`src/rtl/fifo_access_scheduler_if.sv`:
```
// Requester and FIFO-side signal bundle for fifo_access_scheduler.
// The slave side is the scheduler; the master side drives requests and FIFO responses.
interface fifo_access_scheduler_if #(
    parameter int NUM_WR = 4,
    parameter int WIDTH  = 8,
    parameter int DEPTH  = 16
);
    localparam int OCC_W = $clog2(DEPTH + 1);

    logic [NUM_WR-1:0]       wr_req;
    logic [NUM_WR*WIDTH-1:0] wr_data;
    logic [NUM_WR-1:0]       wr_gnt;
    logic                    rd_req;
    logic                    rd_gnt;
    logic [WIDTH-1:0]        rd_data;
    logic                    rd_valid;
    logic                    fifo_en;
    logic                    fifo_mode;
    logic [WIDTH-1:0]        fifo_din;
    logic [WIDTH-1:0]        fifo_dout;
    logic                    fifo_full;
    logic                    fifo_empty;
    logic [OCC_W-1:0]        occupancy;

    modport master (
        output wr_req, wr_data, rd_req, fifo_dout, fifo_full, fifo_empty,
        input  wr_gnt, rd_gnt, rd_data, rd_valid, fifo_en, fifo_mode, fifo_din, occupancy
    );

    modport slave (
        input  wr_req, wr_data, rd_req, fifo_dout, fifo_full, fifo_empty,
        output wr_gnt, rd_gnt, rd_data, rd_valid, fifo_en, fifo_mode, fifo_din, occupancy
    );
endinterface

```
`src/rtl/fifo_access_scheduler.sv`:
```
// Arbitrates NUM_WR writers (round-robin) and one reader (alternating with writes)
// onto a single-port-style synchronous FIFO, returning read data with a valid pulse.
module fifo_access_scheduler #(
    parameter int NUM_WR = 4,
    parameter int WIDTH  = 8,
    parameter int DEPTH  = 16
) (
    input  logic                  clock,
    input  logic                  rst,
    fifo_access_scheduler_if.slave bus
);
    localparam int PTR_W = (NUM_WR > 1) ? $clog2(NUM_WR) : 1;
    localparam int OCC_W = $clog2(DEPTH + 1);

    typedef enum logic [1:0] {IDLE, WRITE, READ, RD_CAP} state_t;

    state_t            state_reg, state_next;
    logic [PTR_W-1:0]  rr_ptr_reg, rr_ptr_next;
    logic              last_op_rd_reg, last_op_rd_next;
    logic [OCC_W-1:0]  occ_reg, occ_next;
    logic [NUM_WR-1:0] wr_gnt_reg, wr_gnt_next;
    logic [WIDTH-1:0]  din_reg, din_next;
    logic              mode_reg, mode_next;
    logic [WIDTH-1:0]  rd_data_reg, rd_data_next;
    logic              rd_valid_reg, rd_valid_next;

    logic [WIDTH-1:0]  wr_data_arr [NUM_WR];
    logic [NUM_WR-1:0] wr_elig;
    logic              rd_elig;
    logic [PTR_W-1:0]  sel;
    logic              sel_found;
    logic [PTR_W-1:0]  sel_inc;

    generate
        for (genvar gi = 0; gi < NUM_WR; gi++) begin : g_lane
            assign wr_data_arr[gi] = bus.wr_data[gi*WIDTH +: WIDTH];
            assign wr_elig[gi]     = bus.wr_req[gi] & ~bus.fifo_full;
        end
    endgenerate

    assign rd_elig = bus.rd_req & ~bus.fifo_empty;

    // Scan offsets from the farthest down to 0 so the nearest eligible index to rr_ptr wins.
    always_comb begin
        logic [PTR_W:0] sum;
        sel       = '0;
        sel_found = 1'b0;
        sum       = '0;
        for (int k = NUM_WR - 1; k >= 0; k--) begin
            sum = {1'b0, rr_ptr_reg} + (PTR_W+1)'(k);
            if (sum >= (PTR_W+1)'(NUM_WR)) begin
                sum = sum - (PTR_W+1)'(NUM_WR);
            end
            if (wr_elig[sum[PTR_W-1:0]]) begin
                sel       = sum[PTR_W-1:0];
                sel_found = 1'b1;
            end
        end
    end

    always_comb begin
        logic [PTR_W:0] inc;
        inc = {1'b0, sel} + (PTR_W+1)'(1);
        if (inc == (PTR_W+1)'(NUM_WR)) begin
            inc = '0;
        end
        sel_inc = inc[PTR_W-1:0];
    end

    always_comb begin
        state_next      = state_reg;
        rr_ptr_next     = rr_ptr_reg;
        last_op_rd_next = last_op_rd_reg;
        occ_next        = occ_reg;
        wr_gnt_next     = '0;
        din_next        = din_reg;
        mode_next       = mode_reg;
        rd_data_next    = rd_data_reg;
        rd_valid_next   = 1'b0;
        case (state_reg)
            IDLE: begin
                // When both sides are eligible, the side not served last goes first.
                if (sel_found && (!rd_elig || last_op_rd_reg)) begin
                    state_next  = WRITE;
                    wr_gnt_next = NUM_WR'(1) << sel;
                    din_next    = wr_data_arr[sel];
                    mode_next   = 1'b0;
                    rr_ptr_next = sel_inc;
                end else if (rd_elig) begin
                    state_next = READ;
                    mode_next  = 1'b1;
                end
            end
            WRITE: begin
                last_op_rd_next = 1'b0;
                if (occ_reg != OCC_W'(DEPTH)) begin
                    occ_next = occ_reg + OCC_W'(1);
                end
                state_next = IDLE;
            end
            READ: begin
                last_op_rd_next = 1'b1;
                if (occ_reg != '0) begin
                    occ_next = occ_reg - OCC_W'(1);
                end
                state_next = RD_CAP;
            end
            RD_CAP: begin
                rd_data_next  = bus.fifo_dout;
                rd_valid_next = 1'b1;
                state_next    = IDLE;
            end
            default: state_next = IDLE;
        endcase
    end

    always_ff @(posedge clock) begin
        if (!rst) begin
            state_reg      <= IDLE;
            rr_ptr_reg     <= '0;
            last_op_rd_reg <= 1'b1;
            occ_reg        <= '0;
            wr_gnt_reg     <= '0;
            din_reg        <= '0;
            mode_reg       <= 1'b0;
            rd_data_reg    <= '0;
            rd_valid_reg   <= 1'b0;
        end else begin
            state_reg      <= state_next;
            rr_ptr_reg     <= rr_ptr_next;
            last_op_rd_reg <= last_op_rd_next;
            occ_reg        <= occ_next;
            wr_gnt_reg     <= wr_gnt_next;
            din_reg        <= din_next;
            mode_reg       <= mode_next;
            rd_data_reg    <= rd_data_next;
            rd_valid_reg   <= rd_valid_next;
        end
    end

    assign bus.fifo_en   = (state_reg == WRITE) || (state_reg == READ);
    assign bus.fifo_mode = mode_reg;
    assign bus.fifo_din  = din_reg;
    assign bus.wr_gnt    = wr_gnt_reg;
    assign bus.rd_gnt    = (state_reg == READ);
    assign bus.rd_data   = rd_data_reg;
    assign bus.rd_valid  = rd_valid_reg;
    assign bus.occupancy = occ_reg;
endmodule

```
`src/flat_wrapper.sv`:
```
// flat-port wrapper written by rule: the top's interface ports become plain ports
module fifo_access_scheduler_flat 
#(
    parameter int NUM_WR = 4,
    parameter int WIDTH  = 8,
    parameter int DEPTH  = 16
)
  (clock, rst, bus_wr_req, bus_wr_data, bus_rd_req, bus_fifo_dout, bus_fifo_full, bus_fifo_empty, bus_wr_gnt, bus_rd_gnt, bus_rd_data, bus_rd_valid, bus_fifo_en, bus_fifo_mode, bus_fifo_din, bus_occupancy);
  fifo_access_scheduler_if #(.NUM_WR(NUM_WR), .WIDTH(WIDTH), .DEPTH(DEPTH)) bus_i ();
  input  logic clock;
  input  logic rst;
  input wire logic [$bits(bus_i.wr_req)-1:0] bus_wr_req;
  input wire logic [$bits(bus_i.wr_data)-1:0] bus_wr_data;
  input wire logic [$bits(bus_i.rd_req)-1:0] bus_rd_req;
  input wire logic [$bits(bus_i.fifo_dout)-1:0] bus_fifo_dout;
  input wire logic [$bits(bus_i.fifo_full)-1:0] bus_fifo_full;
  input wire logic [$bits(bus_i.fifo_empty)-1:0] bus_fifo_empty;
  output wire logic [$bits(bus_i.wr_gnt)-1:0] bus_wr_gnt;
  output wire logic [$bits(bus_i.rd_gnt)-1:0] bus_rd_gnt;
  output wire logic [$bits(bus_i.rd_data)-1:0] bus_rd_data;
  output wire logic [$bits(bus_i.rd_valid)-1:0] bus_rd_valid;
  output wire logic [$bits(bus_i.fifo_en)-1:0] bus_fifo_en;
  output wire logic [$bits(bus_i.fifo_mode)-1:0] bus_fifo_mode;
  output wire logic [$bits(bus_i.fifo_din)-1:0] bus_fifo_din;
  output wire logic [$bits(bus_i.occupancy)-1:0] bus_occupancy;
  assign bus_i.wr_req = bus_wr_req;
  assign bus_i.wr_data = bus_wr_data;
  assign bus_i.rd_req = bus_rd_req;
  assign bus_i.fifo_dout = bus_fifo_dout;
  assign bus_i.fifo_full = bus_fifo_full;
  assign bus_i.fifo_empty = bus_fifo_empty;
  assign bus_wr_gnt = bus_i.wr_gnt;
  assign bus_rd_gnt = bus_i.rd_gnt;
  assign bus_rd_data = bus_i.rd_data;
  assign bus_rd_valid = bus_i.rd_valid;
  assign bus_fifo_en = bus_i.fifo_en;
  assign bus_fifo_mode = bus_i.fifo_mode;
  assign bus_fifo_din = bus_i.fifo_din;
  assign bus_occupancy = bus_i.occupancy;
  fifo_access_scheduler #(.NUM_WR(NUM_WR), .WIDTH(WIDTH), .DEPTH(DEPTH)) u_core (.clock(clock), .rst(rst), .bus(bus_i));
endmodule
```
`config.mk`:
```
export PLATFORM = ihp-sg13g2
export DESIGN_NAME = fifo_access_scheduler_flat
export DESIGN_NICKNAME = d
export VERILOG_FILES = /design/src/rtl/fifo_access_scheduler_if.sv /design/src/rtl/fifo_access_scheduler.sv /design/src/flat_wrapper.sv
export SDC_FILE = /design/constraint.sdc
export NUM_CORES = 1
export LEC_CHECK = 0
export ABC_AREA = 1
export CORE_UTILIZATION = 45
export CTS_CLUSTER_DIAMETER = 200
export DETAILED_ROUTE_END_ITERATION = 6
export DONT_BUFFER_PORTS = 1
export HOLD_SLACK_MARGIN = 0.15
export PLACE_DENSITY = 0.61
export SKIP_CTS_REPAIR_TIMING = 1
export SLEW_MARGIN = 20
export SYNTH_ARGS = -nofsm -noshare
export SYNTH_HDL_FRONTEND = slang
export SYNTH_SLANG_ARGS = --single-unit
```
`constraint.sdc`:
```
create_clock -name clock -period 2.2 [get_ports clock]
set_input_delay 0.44 -clock clock [delete_from_list [all_inputs] [get_ports clock]]
set_output_delay 0.44 -clock clock [all_outputs]
set_load 0.01 [all_outputs]
```
# Word level (Yosys, flattened, before mapping)
# Cells that the tools add are included.
[totals]
regBits = 32
latch_bits = 0
mem_bits_rw = 0
rom_bits = 0
inputBits = 49
output_inout_bits = 29
mem_count = 0
[op_classes]
n_addsub = 10
n_mul = 0
div_mod_pow = 0
magnitude_cmp = 9
eq_ne = 8
shifts = 1
muxes = 34
bitwise = 8
n_reduce_logical = 13
[op_table]
columns = ["operator", "count"]
rows = [
  ["2-to-1 mux 2 bit", 11],
  ["binary-select mux 8 bit (select 2 bit)", 1],
  ["2-to-1 mux 8 bit", 2],
  ["greater-or-equal comparator 3 bit (second input constant)", 4],
  ["less-than comparator 2 x 3 -> 1 bit (second input constant)", 4],
  ["2-to-1 mux 1 bit", 11],
  ["2-to-1 mux 5 bit", 2],
  ["case mux 5 bit (2 select lines)", 1],
  ["binary-select mux 1 bit (select 2 bit)", 4],
  ["subtractor 2 x 1 -> 2 bit (second input constant)", 4],
  ["adder 2 x 1 -> 3 bit (second input constant)", 2],
  ["adder 2 x 2 -> 3 bit (second input constant)", 2],
  ["case mux 2 bit (3 select lines)", 1],
  ["AND reduction 3 bit", 2],
  ["adder 5 x 1 -> 5 bit (second input constant)", 1],
  ["bitwise AND 1 bit", 5],
  ["inequality test 5 bit (second input constant)", 1],
  ["nonzero test 5 bit", 1],
  ["subtractor 5 x 1 -> 5 bit (second input constant)", 1],
  ["equality test 2 bit (second input constant)", 2],
  ["inequality test 2 x 1 -> 1 bit (second input constant)", 2],
  ["AND reduction 2 bit", 2],
  ["nonzero test 2 bit", 2],
  ["<< shifter 1 x 2 -> 4 bit (first input constant)", 1],
  ["other kinds (12)", 14],
]

# Logic depth before layout (Yosys ltp)
# Gate-level depths: netlist (run 1).
[logic_depth]
word_depth = 13
ltp_mapped = 16
ltp_nobuf = 14

# Worst setup path after synthesis (run 1)
# OpenSTA, ideal clock, no wires.
[synth_timing]
kind = "input to register"
start = "input port bus_fifo_full"
end = "register u_core.din_reg[0], in the netlist u_core.bus.fifo_din[0]"
arrival_ns = 1.337
slack_ns = 0.745
cell_stages = 13
n_path_buf = 1
path_cell_list = "inv_8 -> nand3_1 -> nand2_1 -> nand2_1 -> nand2_2 -> nand2_2 -> nand3_1 -> nand2_2 -> buf_8 -> nand3_1 -> nand3_1 -> nor2b_1 -> nor2b_2"
[synth_via]
elab_chain_len = 12
elab_cells_between_ends = 27
classes_between = "mux: 19; bitwise: 6; reduce/logical: 2"
[synth_lines]
columns = ["item", "line", "text"]
rows = [
  ["from (decl)", "flat_wrapper.sv:16", "input wire logic [$bits(bus_i.fifo_full)-1:0] bus_fifo_full;"],
  ["NOT 1 bit *", "fifo_access_scheduler.sv:37", "assign wr_elig[gi] = bus.wr_req[gi] & ~bus.fifo_full;"],
  ["bitwise AND 1 bit", "fifo_access_scheduler.sv:37", ""],
  ["binary-select mux 1 bit (select 2 bit)", "fifo_access_scheduler.sv:54", "if (wr_elig[sum[PTR_W-1:0]]) begin"],
  ["2-to-1 mux 1 bit (not written as such)", "fifo_access_scheduler.sv:54", ""],
  ["2-to-1 mux 2 bit (4 in a row)", "fifo_access_scheduler.sv:54", ""],
  ["NOT 2 -> 3 bit (not written as such)", "fifo_access_scheduler.sv:86", "din_next = wr_data_arr[sel];"],
  ["binary-select mux 8 bit (select 2 bit)", "fifo_access_scheduler.sv:86", ""],
  ["2-to-1 mux 8 bit (not written as such) (2 in a row)", "fifo_access_scheduler.sv:86", ""],
  ["to (signal assigned)", "fifo_access_scheduler.sv:134", "din_reg <= din_next;"],
  ["to (decl)", "fifo_access_scheduler.sv:22", "logic [WIDTH-1:0] din_reg, din_next;"],
]
# Every way passes the cells marked *; elsewhere a longest branch is shown, timed or not. The select of a mux whose other input is x is not followed.
# A chain may end at the register's enable or synchronous reset.

# Final worst setup path (run 1)
[layout_timing]
start = "register u_core.rr_ptr_reg[0]"
end = "register u_core.din_reg[3], in the netlist u_core.bus.fifo_din[3]"
[layout_via]
elab_chain_len = 13
elab_cells_between_ends = 37
classes_between = "add/sub: 7; order compare: 4; mux: 23; bitwise: 1; reduce/logical: 2"
[layout_lines]
columns = ["item", "line", "text"]
rows = [
  ["from (decl)", "fifo_access_scheduler.sv:18", "logic [PTR_W-1:0] rr_ptr_reg, rr_ptr_next;"],
  ["from (signal assigned)", "fifo_access_scheduler.sv:130", "rr_ptr_reg <= rr_ptr_next;"],
  ["adder 2 x 2 -> 3 bit", "fifo_access_scheduler.sv:50", "sum = {1'b0, rr_ptr_reg} + (PTR_W+1)'(k);"],
  ["greater-or-equal comparator 3 bit or subtractor 2 x 1 -> 2 bit (tied branches)", "fifo_access_scheduler.sv:51, fifo_access_scheduler.sv:52", ""],
  ["2-to-1 mux 2 bit", "fifo_access_scheduler.sv:51", "if (sum >= (PTR_W+1)'(NUM_WR)) begin"],
  ["binary-select mux 1 bit (select 2 bit)", "fifo_access_scheduler.sv:54", ""],
  ["2-to-1 mux 1 bit (not written as such)", "fifo_access_scheduler.sv:54", ""],
  ["2-to-1 mux 2 bit (4 in a row)", "fifo_access_scheduler.sv:54", ""],
  ["NOT 2 -> 3 bit (not written as such)", "fifo_access_scheduler.sv:86", ""],
  ["binary-select mux 8 bit (select 2 bit)", "fifo_access_scheduler.sv:86", ""],
  ["2-to-1 mux 8 bit (not written as such) (2 in a row)", "fifo_access_scheduler.sv:86", ""],
]
# Parallel ways exist; a longest one is shown, timed or not. The select of a mux whose other input is x is not followed.

==> key figures, run 1 <==
STA
  • Hold Vio Cnt, Final: 0
  • Final setup viols: 0
  • Max-fanout violation count: 0
  • Worst Tran Pin Value: 0.258 ns
  • Max-slew violations: 0
  • Skew final: 0.00481 ns
  • RSZ-0062 raised after global routing: no
  • Relative slew slack: 89.7%
  • Final cycle utilization of the critical path: 76.3%
  • Post-layout min period: 1.68 ns
  • Final setup TNS: 0 ns
  • Setup ws final: 0.521 ns
  • Max Clock Freq: 596 MHz

Power
  • Pint: 1.56 mW
  • P per Cell Area: 613 nW/um^2
  • Clock share of power: 11.7%
  • P_leak: 251 nW
  • Comb power frac: 42.1%
  • Switching Fraction: 36.4%
  • Worst ir drop on vdd: 12.1 mV
  • Switch Pwr: 892 uW
  • Seq pwr share: 46.3%

Placed design
  • DP Area: 3870 sq um
  • Pre-CTS setup slack: 0.494 ns
  • Post-DP HPWL: 5930 microns
  • RD Place Congestion: 0.529
  • Input/output buffers: 0
  • Placed Cells: 306

Layout
  • Storage element area: 1570 sq um
  • Area of the multi-input gates: 1760 sq um
  • Finished Core Util: 50.9%
  • N_diodes: 0
  • Layout area overhead: 8.10%
  • Fraction of layout cells with a size suffix above 1: 10.8%
  • Fin cells: 315
  • Final-stage net count: 366
  • Post-layout instance area: 4000 sq um
  • Number of filler cells placed in the layout: 486

Worst setup path
  • CP bufs+invs: 4
  • Worst setup EP type: flop
  • Worst r2r dst: u_core.bus.fifo_din[3]
  • Worst EP required: 2.31 ns
  • Critical path class: reg2reg
  • CP arrival: 1.79 ns
  • FF-to-FF path depth: 15
  • Worst path max stage delay: 0.24 ns
  • Worst flop-to-flop path startpoint: u_core.rr_ptr_reg[0]
  • CP startpoint kind: flop
  • Critical path fanouts, max: 8
  • CP Cell Sequence: buf_2 > inv_8 > nand3_1 > nand2_2 > nor2_2 > nor2_2 > inv_1 > nand3_1 > nand2_2 > buf_1 > nor2_2 > nand2_1 > nand3_1 > nor2b_1 > nor2b_2
  • Reg2reg setup slack: 0.52 ns
  • Slowest CP cell: dfrbpq_1
  • Crit-path leading delay family: simple AND/OR/NAND/NOR gates

Global route
  • Initial antenna violation count: 0
  • Largest net degree at the start of global routing: 17
  • GRT Resource Usage Total: 6.46%
  • First-pass GRT wire length: 11,100 microns
  • Grt ovf: 0
  • Vias in the first global route: 1,712

Floorplanning
  • DIE AREA: 15,800 sq um
  • Top Ports: 78
  • CORE AREA: 7850 sq um
  • Well Taps: 0
  • Die Ht: 126 microns
  • Num rows: 23
  • Initial Util: 47.1%
  • Die X: 126 microns

Worst hold path
  • Hold Crit Start: rst
  • Hold path endpoint: u_core.bus.rd_data[3]
  • Hold Crit Class: in2reg
  • Worst hold path depth: 2

Logic synthesis
  • Synth top area share: 42.4%
  • Synthesized instance count: 274
  • Most frequent cell after synthesis: nand2_1
  • Synth Register Bits: 32
  • Syn Std Cell Area: 3700 sq um
  • Synth unique cells: 32
  • Top area cells in the synthesized netlist: dfrbpq_1 (42%), nand3_1 (10%), nand2_1 (9.0%), a21oi_1 (6.6%), inv_1 (5.0%)
  • Syn avg cell area: 13.5 sq um
  • Synth warn: 1
  • Synth cell count leaders: nand2_1 (46), nand3_1 (41), inv_1 (34)
  • Ys flop type: dfrbpq_1
  • Post-synth top area cell: dfrbpq_1
  • Seq/Total Area, Yosys: 42.4%

Clock network
  • Root Buffer Master: buf_4
  • CTS tree: done
  • Num CTS Buffers: 9
  • Clock-pin slew on the worst setup and hold paths: 0.04 ns
  • Max clock buf depth: 2
  • Worst skew pair latency: 0.22 ns
  • Clk sinks: 32
  • H-Tree Depth: 3

Route
  • Metal3 wire length: 3200 microns
  • Routed vias/inst: 5.48
  • Uppermost layer routed: Metal4
  • Antenna-violating nets left: 0
  • Detailed Routing Iterations Pass 1: 4
  • Wire length per cell: 22.8 microns
  • Routed vias: 1,726
  • Metal4 WL: 78 microns
  • # DRC: 0
  • WL Metal2: 3910 microns
  • Final wirelength: 7190 microns
  • Initial DRC Count: 69

Outcome
  • Status: finished, final reports clean

Job
  • # Max-Cap Violations: 0
-- worst max path at each step --
stage,start,to,slack (ns),depth (start not counted)
after floorplan,bus_fifo_full,u_core.bus.fifo_din[0],0.75,13
after global placement,bus_fifo_full,u_core.bus.fifo_din[4],0.50,11
after detailed placement,bus_fifo_full,u_core.bus.fifo_din[3],0.49,15
after CTS,u_core.rr_ptr_reg[0],u_core.bus.fifo_din[3],0.52,15
after global routing,u_core.rr_ptr_reg[0],u_core.bus.fifo_din[6],0.34,15
final,u_core.rr_ptr_reg[0],u_core.bus.fifo_din[3],0.52,15
-- placed cells by master, fill, tap and decap left out, drive strengths merged --
cell type,Yosys,final
a22oi,1,1
nor2,15,15
tiehi,1,32
and4,1,1
a21oi,28,28
inv,39,39
nor2b,12,12
buf,8,18
nand2b,11,11
and3,1,1
xor2,1,1
nor3,5,5
nand2,54,54
o21ai,15,15
xnor2,3,3
a21o,1,1
nand3,41,41
and2,1,1
nand4,3,3
nand3b,1,1
dfrbpq,32,32
-- kinds of logic (layout without fill, tap and decap cells) --
group	Yosys count	count (layout)	synth area share, %
and+or+nand+nor	145	145	34.6
buffers and inverters	47	57	9.91
AOI/OAI and AO/OA	45	45	11.3
DFF	32	32	42.4
xor gates and xnor gates	4	4	1.57
other	1	32	0.196
-- metrics by stage --
stage	total power, mW	hold WS (ns)
2_1_floorplan	2.03	0.285
5_1_grt	2.65	0.297
3_3_place_gp	2.16	0.308
6_report	2.45	0.306
3_5_place_dp	2.18	0.312
4_1_cts	2.47	0.303
-- cell type report --
| cell class | instances | share of cell area (%) |
|---|---|---|
| tie cells | 32 | 5.81 |
| clock buffers | 9 | 3.27 |
| repair buffers | 9 | 1.68 |
| flip-flops and latches | 32 | 39.2 |
| multi-input cells | 194 | 43.9 |
| inverters | 39 | 6.08 |
-- power groups by stage --
stage	Combinational [mW]	Clock, mW	Sequential, mW
after floorplan	0.923	0	1.10
after global placement	1.01	0	1.15
after detailed placement	1.03	0	1.15
after CTS	1.03	0.294	1.14
after global routing	1.17	0.318	1.16
final	1.03	0.285	1.13
-- per-layer routing --
layer | up-vias | global-route usage (%)
Metal4 | 0 | 0
Metal1 | 964 | -
Metal2 | 743 | 16.5
Metal5 | - | 0
Metal3 | 19 | 10.1
Note: power is estimated with default switching activity, not from simulation.
==> run 2, diff against run 1 <==
PLACE_DENSITY = 0.64   (was 0.61)
clock period = 1.5 ns   (was 2.2 ns; I/O delays follow)
==> key figures, run 2 (synthesized netlist as in run 1, its figures left out) <==
STA
  • Relative slew slack: 92.8% (was 89.7%)
  • RSZ-0062 raised after global routing: yes (was no)
  • Max-fanout violation count: 0 (unchanged)
  • Worst Tran Pin Value: 0.179 ns (was 0.258 ns)
  • Final cycle utilization of the critical path: 92.7% (was 76.3%)
  • Final setup TNS: 0 ns (unchanged)
  • Post-layout min period: 1.39 ns (was 1.68 ns)
  • Max-slew violations: 0 (unchanged)
  • Hold Vio Cnt, Final: 0 (unchanged)
  • Skew final: 0.00292 ns (was 0.00481 ns)
  • Max Clock Freq: 719 MHz (was 596 MHz)
  • Final setup viols: 0 (unchanged)
  • Setup ws final: 0.109 ns (was 0.521 ns)
  • Worst hold margin: 0.165 ns (was 0.306 ns)

Placed design
  • DP Area: 3920 sq um (was 3870 sq um)
  • Post-DP HPWL: 6060 microns (was 5930 microns)
  • Input/output buffers: 0 (unchanged)
  • Placed Cells: 313 (was 306)
  • RD Place Congestion: 0.543 (was 0.529)
  • Pre-CTS setup slack: 0.00659 ns (was 0.494 ns)

Floorplanning
  • Well Taps: 0 (unchanged)
  • Top Ports: 78 (unchanged)
  • Num rows: 23 (unchanged)
  • CORE AREA: 7850 sq um (unchanged)
  • Initial Util: 47.1% (unchanged)
  • Die Ht: 126 microns (unchanged)
  • Die X: 126 microns (unchanged)
  • DIE AREA: 15,800 sq um (unchanged)

Layout
  • Most common cell after layout, fill and taps aside: nand2_1 (unchanged)
  • Fraction of layout cells with a size suffix above 1: 12.9% (was 10.8%)
  • N_diodes: 0 (unchanged)
  • Area of the multi-input gates: 1780 sq um (was 1760 sq um)
  • Finished Core Util: 52.7% (was 50.9%)
  • Storage element area: 1570 sq um (about the same)
  • Most frequent cells in the layout: nand2_1 (45), nand3_1 (41), inv_1 (34) (was nand2_1 (46), nand3_1 (41), inv_1 (34))
  • Fin cells: 326 (was 315)
  • Final-stage net count: 377 (was 366)
  • Post-layout instance area: 4130 sq um (was 4000 sq um)
  • Layout area overhead: 11.7% (was 8.10%)
  • Number of filler cells placed in the layout: 492 (was 486)

Clock network
  • Worst skew pair latency: 0.22 ns (about the same)
  • Clock-pin slew on the worst setup and hold paths: 0.04 ns (about the same)
  • H-Tree Depth: 3 (unchanged)
  • Num CTS Buffers: 9 (unchanged)
  • CTS tree: done (unchanged)
  • Root Buffer Master: buf_4 (unchanged)
  • Clk sinks: 32 (unchanged)
  • Max clock buf depth: 2 (unchanged)

Route
  • Antenna-violating nets left: 0 (unchanged)
  • Final wirelength: 7420 microns (was 7190 microns)
  • Routed vias/inst: 5.48 (about the same)
  • Initial DRC Count: 71 (was 69)
  • # DRC: 0 (unchanged)
  • Wire length per cell: 22.7 microns (was 22.8 microns)
  • Detailed Routing Iterations Pass 1: 4 (unchanged)
  • Routed vias: 1,785 (was 1,726)

Power
  • Switching Fraction: 35.9% (was 36.4%)
  • Overall power: 3.76 mW (was 2.45 mW)
  • Switch Pwr: 1.35 mW (was 892 uW)
  • Seq pwr share: 44.7% (was 46.3%)
  • Clock share of power: 11.0% (was 11.7%)
  • P_leak: 242 nW (was 251 nW)
  • Comb power frac: 44.3% (was 42.1%)
  • Pint: 2.41 mW (was 1.56 mW)
  • P per Cell Area: 909 nW/um^2 (was 613 nW/um^2)
  • Worst ir drop on vdd: 14.6 mV (was 12.1 mV)

Worst setup path
  • Critical path class: reg2reg (unchanged)
  • CP arrival: 1.50 ns (was 1.79 ns)
  • Worst setup EP type: flop (unchanged)
  • CP startpoint kind: flop (unchanged)
  • Critical path fanouts, max: 7 (was 8)
  • Worst EP required: 1.61 ns (was 2.31 ns)

Global route
  • First-pass GRT wire length: 11,200 microns (was 11,100 microns)
  • Largest net degree at the start of global routing: 17 (unchanged)
  • Grt ovf: 0 (unchanged)
  • Initial antenna violation count: 0 (unchanged)
  • Vias in the first global route: 1,808 (was 1,712)
  • GRT Resource Usage Total: 6.64% (was 6.46%)

Outcome
  • Status: finished, final reports clean (unchanged)

Job
  • # Max-Cap Violations: 0 (unchanged)

Worst hold path
  • Hold Crit Class: in2reg (unchanged)
-- run 2: area by class of cell --
type | instances | share of cell area (%)
Timing Repair Buffer | 20 | 4.35
Tie cell | 32 | 5.62
Sequential cell | 32 | 38.0
Clock buffer | 9 | 3.16
Inverter | 39 | 5.88
Multi-Input combinational cell | 194 | 43.0
-- run 2: worst paths after layout --
path / from / to / slack, ns / depth (start not counted)
setup / recovery: u_core.rr_ptr_reg[0] / u_core.bus.fifo_din[5] / 0.11 / 12
hold / removal: rst / u_core.bus.occupancy[1] / 0.16 / 2
setup reg to reg: u_core.rr_ptr_reg[0] / u_core.bus.fifo_din[5] / 0.11 / 12
hold reg to reg: u_core.bus.rd_data[3] / u_core.bus.rd_data[3] / 0.32 / 2
-- run 2: worst max-delay path: stages (launching register included) --
cell and delay [ns]:
dfrbpq_2 0.25, inv_8 0.04, nand3_1 0.06, buf_1 0.09, nand3_1 0.11, a21oi_1 0.15, nand2_1 0.10, nand2b_2 0.09
buf_1 0.13, nand3_1 0.09, nand2_1 0.05, nand2_1 0.06, nand2_1 0.04
-- run 2: metal layers --
metal / vias up / global-route usage, % / routed length (microns) / share of wire [%]
Metal1: 982 / - / - / -
Metal2: 789 / 16.3 / 3830 / 52
Metal3: 14 / 10.9 / 3500 / 47
Metal4: 0 / 0 / 84 / 1.1
Metal5: - / 0 / 0 / 0
-- run 2: power by group through the flow --
stage	Clock, mW	Combinational [mW]	Sequential (mW)
after global placement	0	1.54	1.70
final	0.413	1.66	1.68
after global routing	0.471	1.90	1.71
after floorplan	0	1.35	1.62
after detailed placement	0	1.55	1.70
after CTS	0.427	1.56	1.69
==> run 3, diff against run 2 <==
PLACE_DENSITY = 0.61   (was 0.64)
clock period = 1.7 ns   (was 1.5 ns; I/O delays follow)
==> key figures, run 3 (synthesized netlist as in run 1, its figures left out) <==
Outcome
  • Status: finished, final reports clean (unchanged)

Worst setup path
  • Worst path max stage delay: 0.26 ns (was 0.25 ns)
  • CP Cell Sequence: nand3_1 > nand2_2 > nor2_2 > nand4_1 > nand4_1 > inv_1 > nand2_1 > inv_2 > nand2_1 > nand2_1 (was inv_8 > nand3_1 > buf_1 > nand3_1 > a21oi_1 > nand2_1 > nand2b_2 > buf_1 > nand3_1 > nand2_1 > nand2_1 > nand2_1)
  • Slowest CP cell: dfrbpq_2 (unchanged)
  • Worst setup EP type: flop (unchanged)
  • CP startpoint kind: flop (unchanged)
  • Most Frequent Cell on Critical Path: nand2_1 (unchanged)
  • Worst EP required: 1.79 ns (was 1.61 ns)
  • Crit-path leading delay family: simple AND/OR/NAND/NOR gates (unchanged)
  • Critical path fanouts, max: 8 (was 7)
  • CP arrival: 1.59 ns (was 1.50 ns)
  • Critical path class: reg2reg (unchanged)
  • CP bufs+invs: 2 (was 3)

STA
  • Post-layout min period: 1.50 ns (was 1.39 ns)
  • Final cycle utilization of the critical path: 88.0% (was 92.7%)
  • Max Clock Freq: 668 MHz (was 719 MHz)
  • Worst Tran Pin Value: 0.267 ns (was 0.179 ns)
  • Final setup TNS: 0 ns (unchanged)
  • Hold Vio Cnt, Final: 0 (unchanged)
  • Max-slew violations: 0 (unchanged)
  • Relative slew slack: 89.3% (was 92.8%)
  • Skew final: 0.00404 ns (was 0.00292 ns)
  • Max-fanout violation count: 0 (unchanged)
  • Final setup viols: 0 (unchanged)
  • RSZ-0062 raised after global routing: no (was yes)

Floorplanning
  • CORE AREA: 7850 sq um (unchanged)
  • Die X: 126 microns (unchanged)
  • Die Ht: 126 microns (unchanged)
  • DIE AREA: 15,800 sq um (unchanged)
  • Top Ports: 78 (unchanged)
  • Initial Util: 47.1% (unchanged)
  • Well Taps: 0 (unchanged)
  • Num rows: 23 (unchanged)

Clock network
  • Root Buffer Master: buf_4 (unchanged)
  • Max clock buf depth: 2 (unchanged)
  • CTS tree: done (unchanged)
  • Clock-pin slew on the worst setup and hold paths: 0.04 ns (about the same)
  • Clk sinks: 32 (unchanged)
  • Num CTS Buffers: 9 (unchanged)
  • Worst skew pair latency: 0.21 ns (was 0.22 ns)
  • H-Tree Depth: 3 (unchanged)

Layout
  • Area of the multi-input gates: 1760 sq um (was 1780 sq um)
  • Fraction of layout cells with a size suffix above 1: 11.3% (was 12.9%)
  • Number of filler cells placed in the layout: 494 (was 492)
  • Final-stage net count: 369 (was 377)
  • Post-layout instance area: 4040 sq um (was 4130 sq um)
  • Most frequent cells in the layout: nand2_1 (46), nand3_1 (41), inv_1 (34) (was nand2_1 (45), nand3_1 (41), inv_1 (34))
  • N_diodes: 0 (unchanged)
  • Most common cell after layout, fill and taps aside: nand2_1 (unchanged)
  • Finished Core Util: 51.5% (was 52.7%)
  • Layout area overhead: 9.18% (was 11.7%)
  • Storage element area: 1570 sq um (unchanged)

Route
  • Detailed Routing Iterations Pass 1: 3 (was 4)
  • Wire length per cell: 23.2 microns (was 22.7 microns)
  • Antenna-violating nets left: 0 (unchanged)
  • Initial DRC Count: 64 (was 71)
  • Routed vias/inst: 5.41 (was 5.48)
  • Final wirelength: 7360 microns (was 7420 microns)
  • # DRC: 0 (unchanged)
  • Routed vias: 1,719 (was 1,785)

Worst hold path
  • Hold Crit Class: in2reg (unchanged)

Placed design
  • Input/output buffers: 0 (unchanged)
  • DP Area: 3890 sq um (was 3920 sq um)
  • RD Place Congestion: 0.526 (was 0.543)
  • Post-DP HPWL: 6130 microns (was 6060 microns)

Global route
  • Grt ovf: 0 (unchanged)
  • First-pass GRT wire length: 11,500 microns (was 11,200 microns)
  • Vias in the first global route: 1,789 (was 1,808)
  • GRT Resource Usage Total: 6.63% (was 6.64%)
  • Initial antenna violation count: 0 (unchanged)
  • Largest net degree at the start of global routing: 17 (unchanged)

Job
  • # Max-Cap Violations: 0 (unchanged)

Power
  • Worst ir drop on vdd: 22.8 mV (was 14.6 mV)
  • P per Cell Area: 803 nW/um^2 (was 909 nW/um^2)
  • P_leak: 248 nW (was 242 nW)
-- run 3: through the flow --
step                power [mW]  setup WS (ns)  std cells  hold WS (ns)
floorplan                 2.62          0.345        305         0.285
CTS                       3.26         0.0981        316         0.206
finish                    3.24          0.204        318         0.213
global route              3.52        0.00700        318         0.202
global placement          2.86          0.166        307         0.305
detailed placement        2.88          0.119        307         0.314
-- run 3: path summary, 6_finish.rpt --
kind | startpoint | end | slack (ns) | cells after the start
min reg2reg | u_core.bus.rd_data[3] | u_core.bus.rd_data[3] | 0.32 | 2
min | rst | u_core.bus.occupancy[2] | 0.21 | 2
max reg2reg | u_core.rr_ptr_reg[0] | u_core.bus.fifo_din[4] | 0.20 | 10
max | u_core.rr_ptr_reg[0] | u_core.bus.fifo_din[4] | 0.20 | 10
-- run 3: final cells by class --
class | instances | area share, %
Timing Repair Buffer | 12 | 2.61
Tie cell | 32 | 5.75
Inverter | 39 | 6.02
Sequential cell | 32 | 38.9
Clock buffer | 9 | 3.24
Multi-Input combinational cell | 194 | 43.5
-- run 3: per-layer routing --
layer	track usage [%]	vias to the layer above	wire [microns]
Metal5	0	-	0
Metal4	0	0	13
Metal3	10.8	4	3310
Metal2	16.4	745	4040
Metal1	-	970	-
-- run 3: power by group --
group          switching, mW  internal [mW]  total [mW]
Sequential             0.157           1.32        1.48
Combinational          0.839          0.554        1.39
Clock                  0.173          0.193       0.366
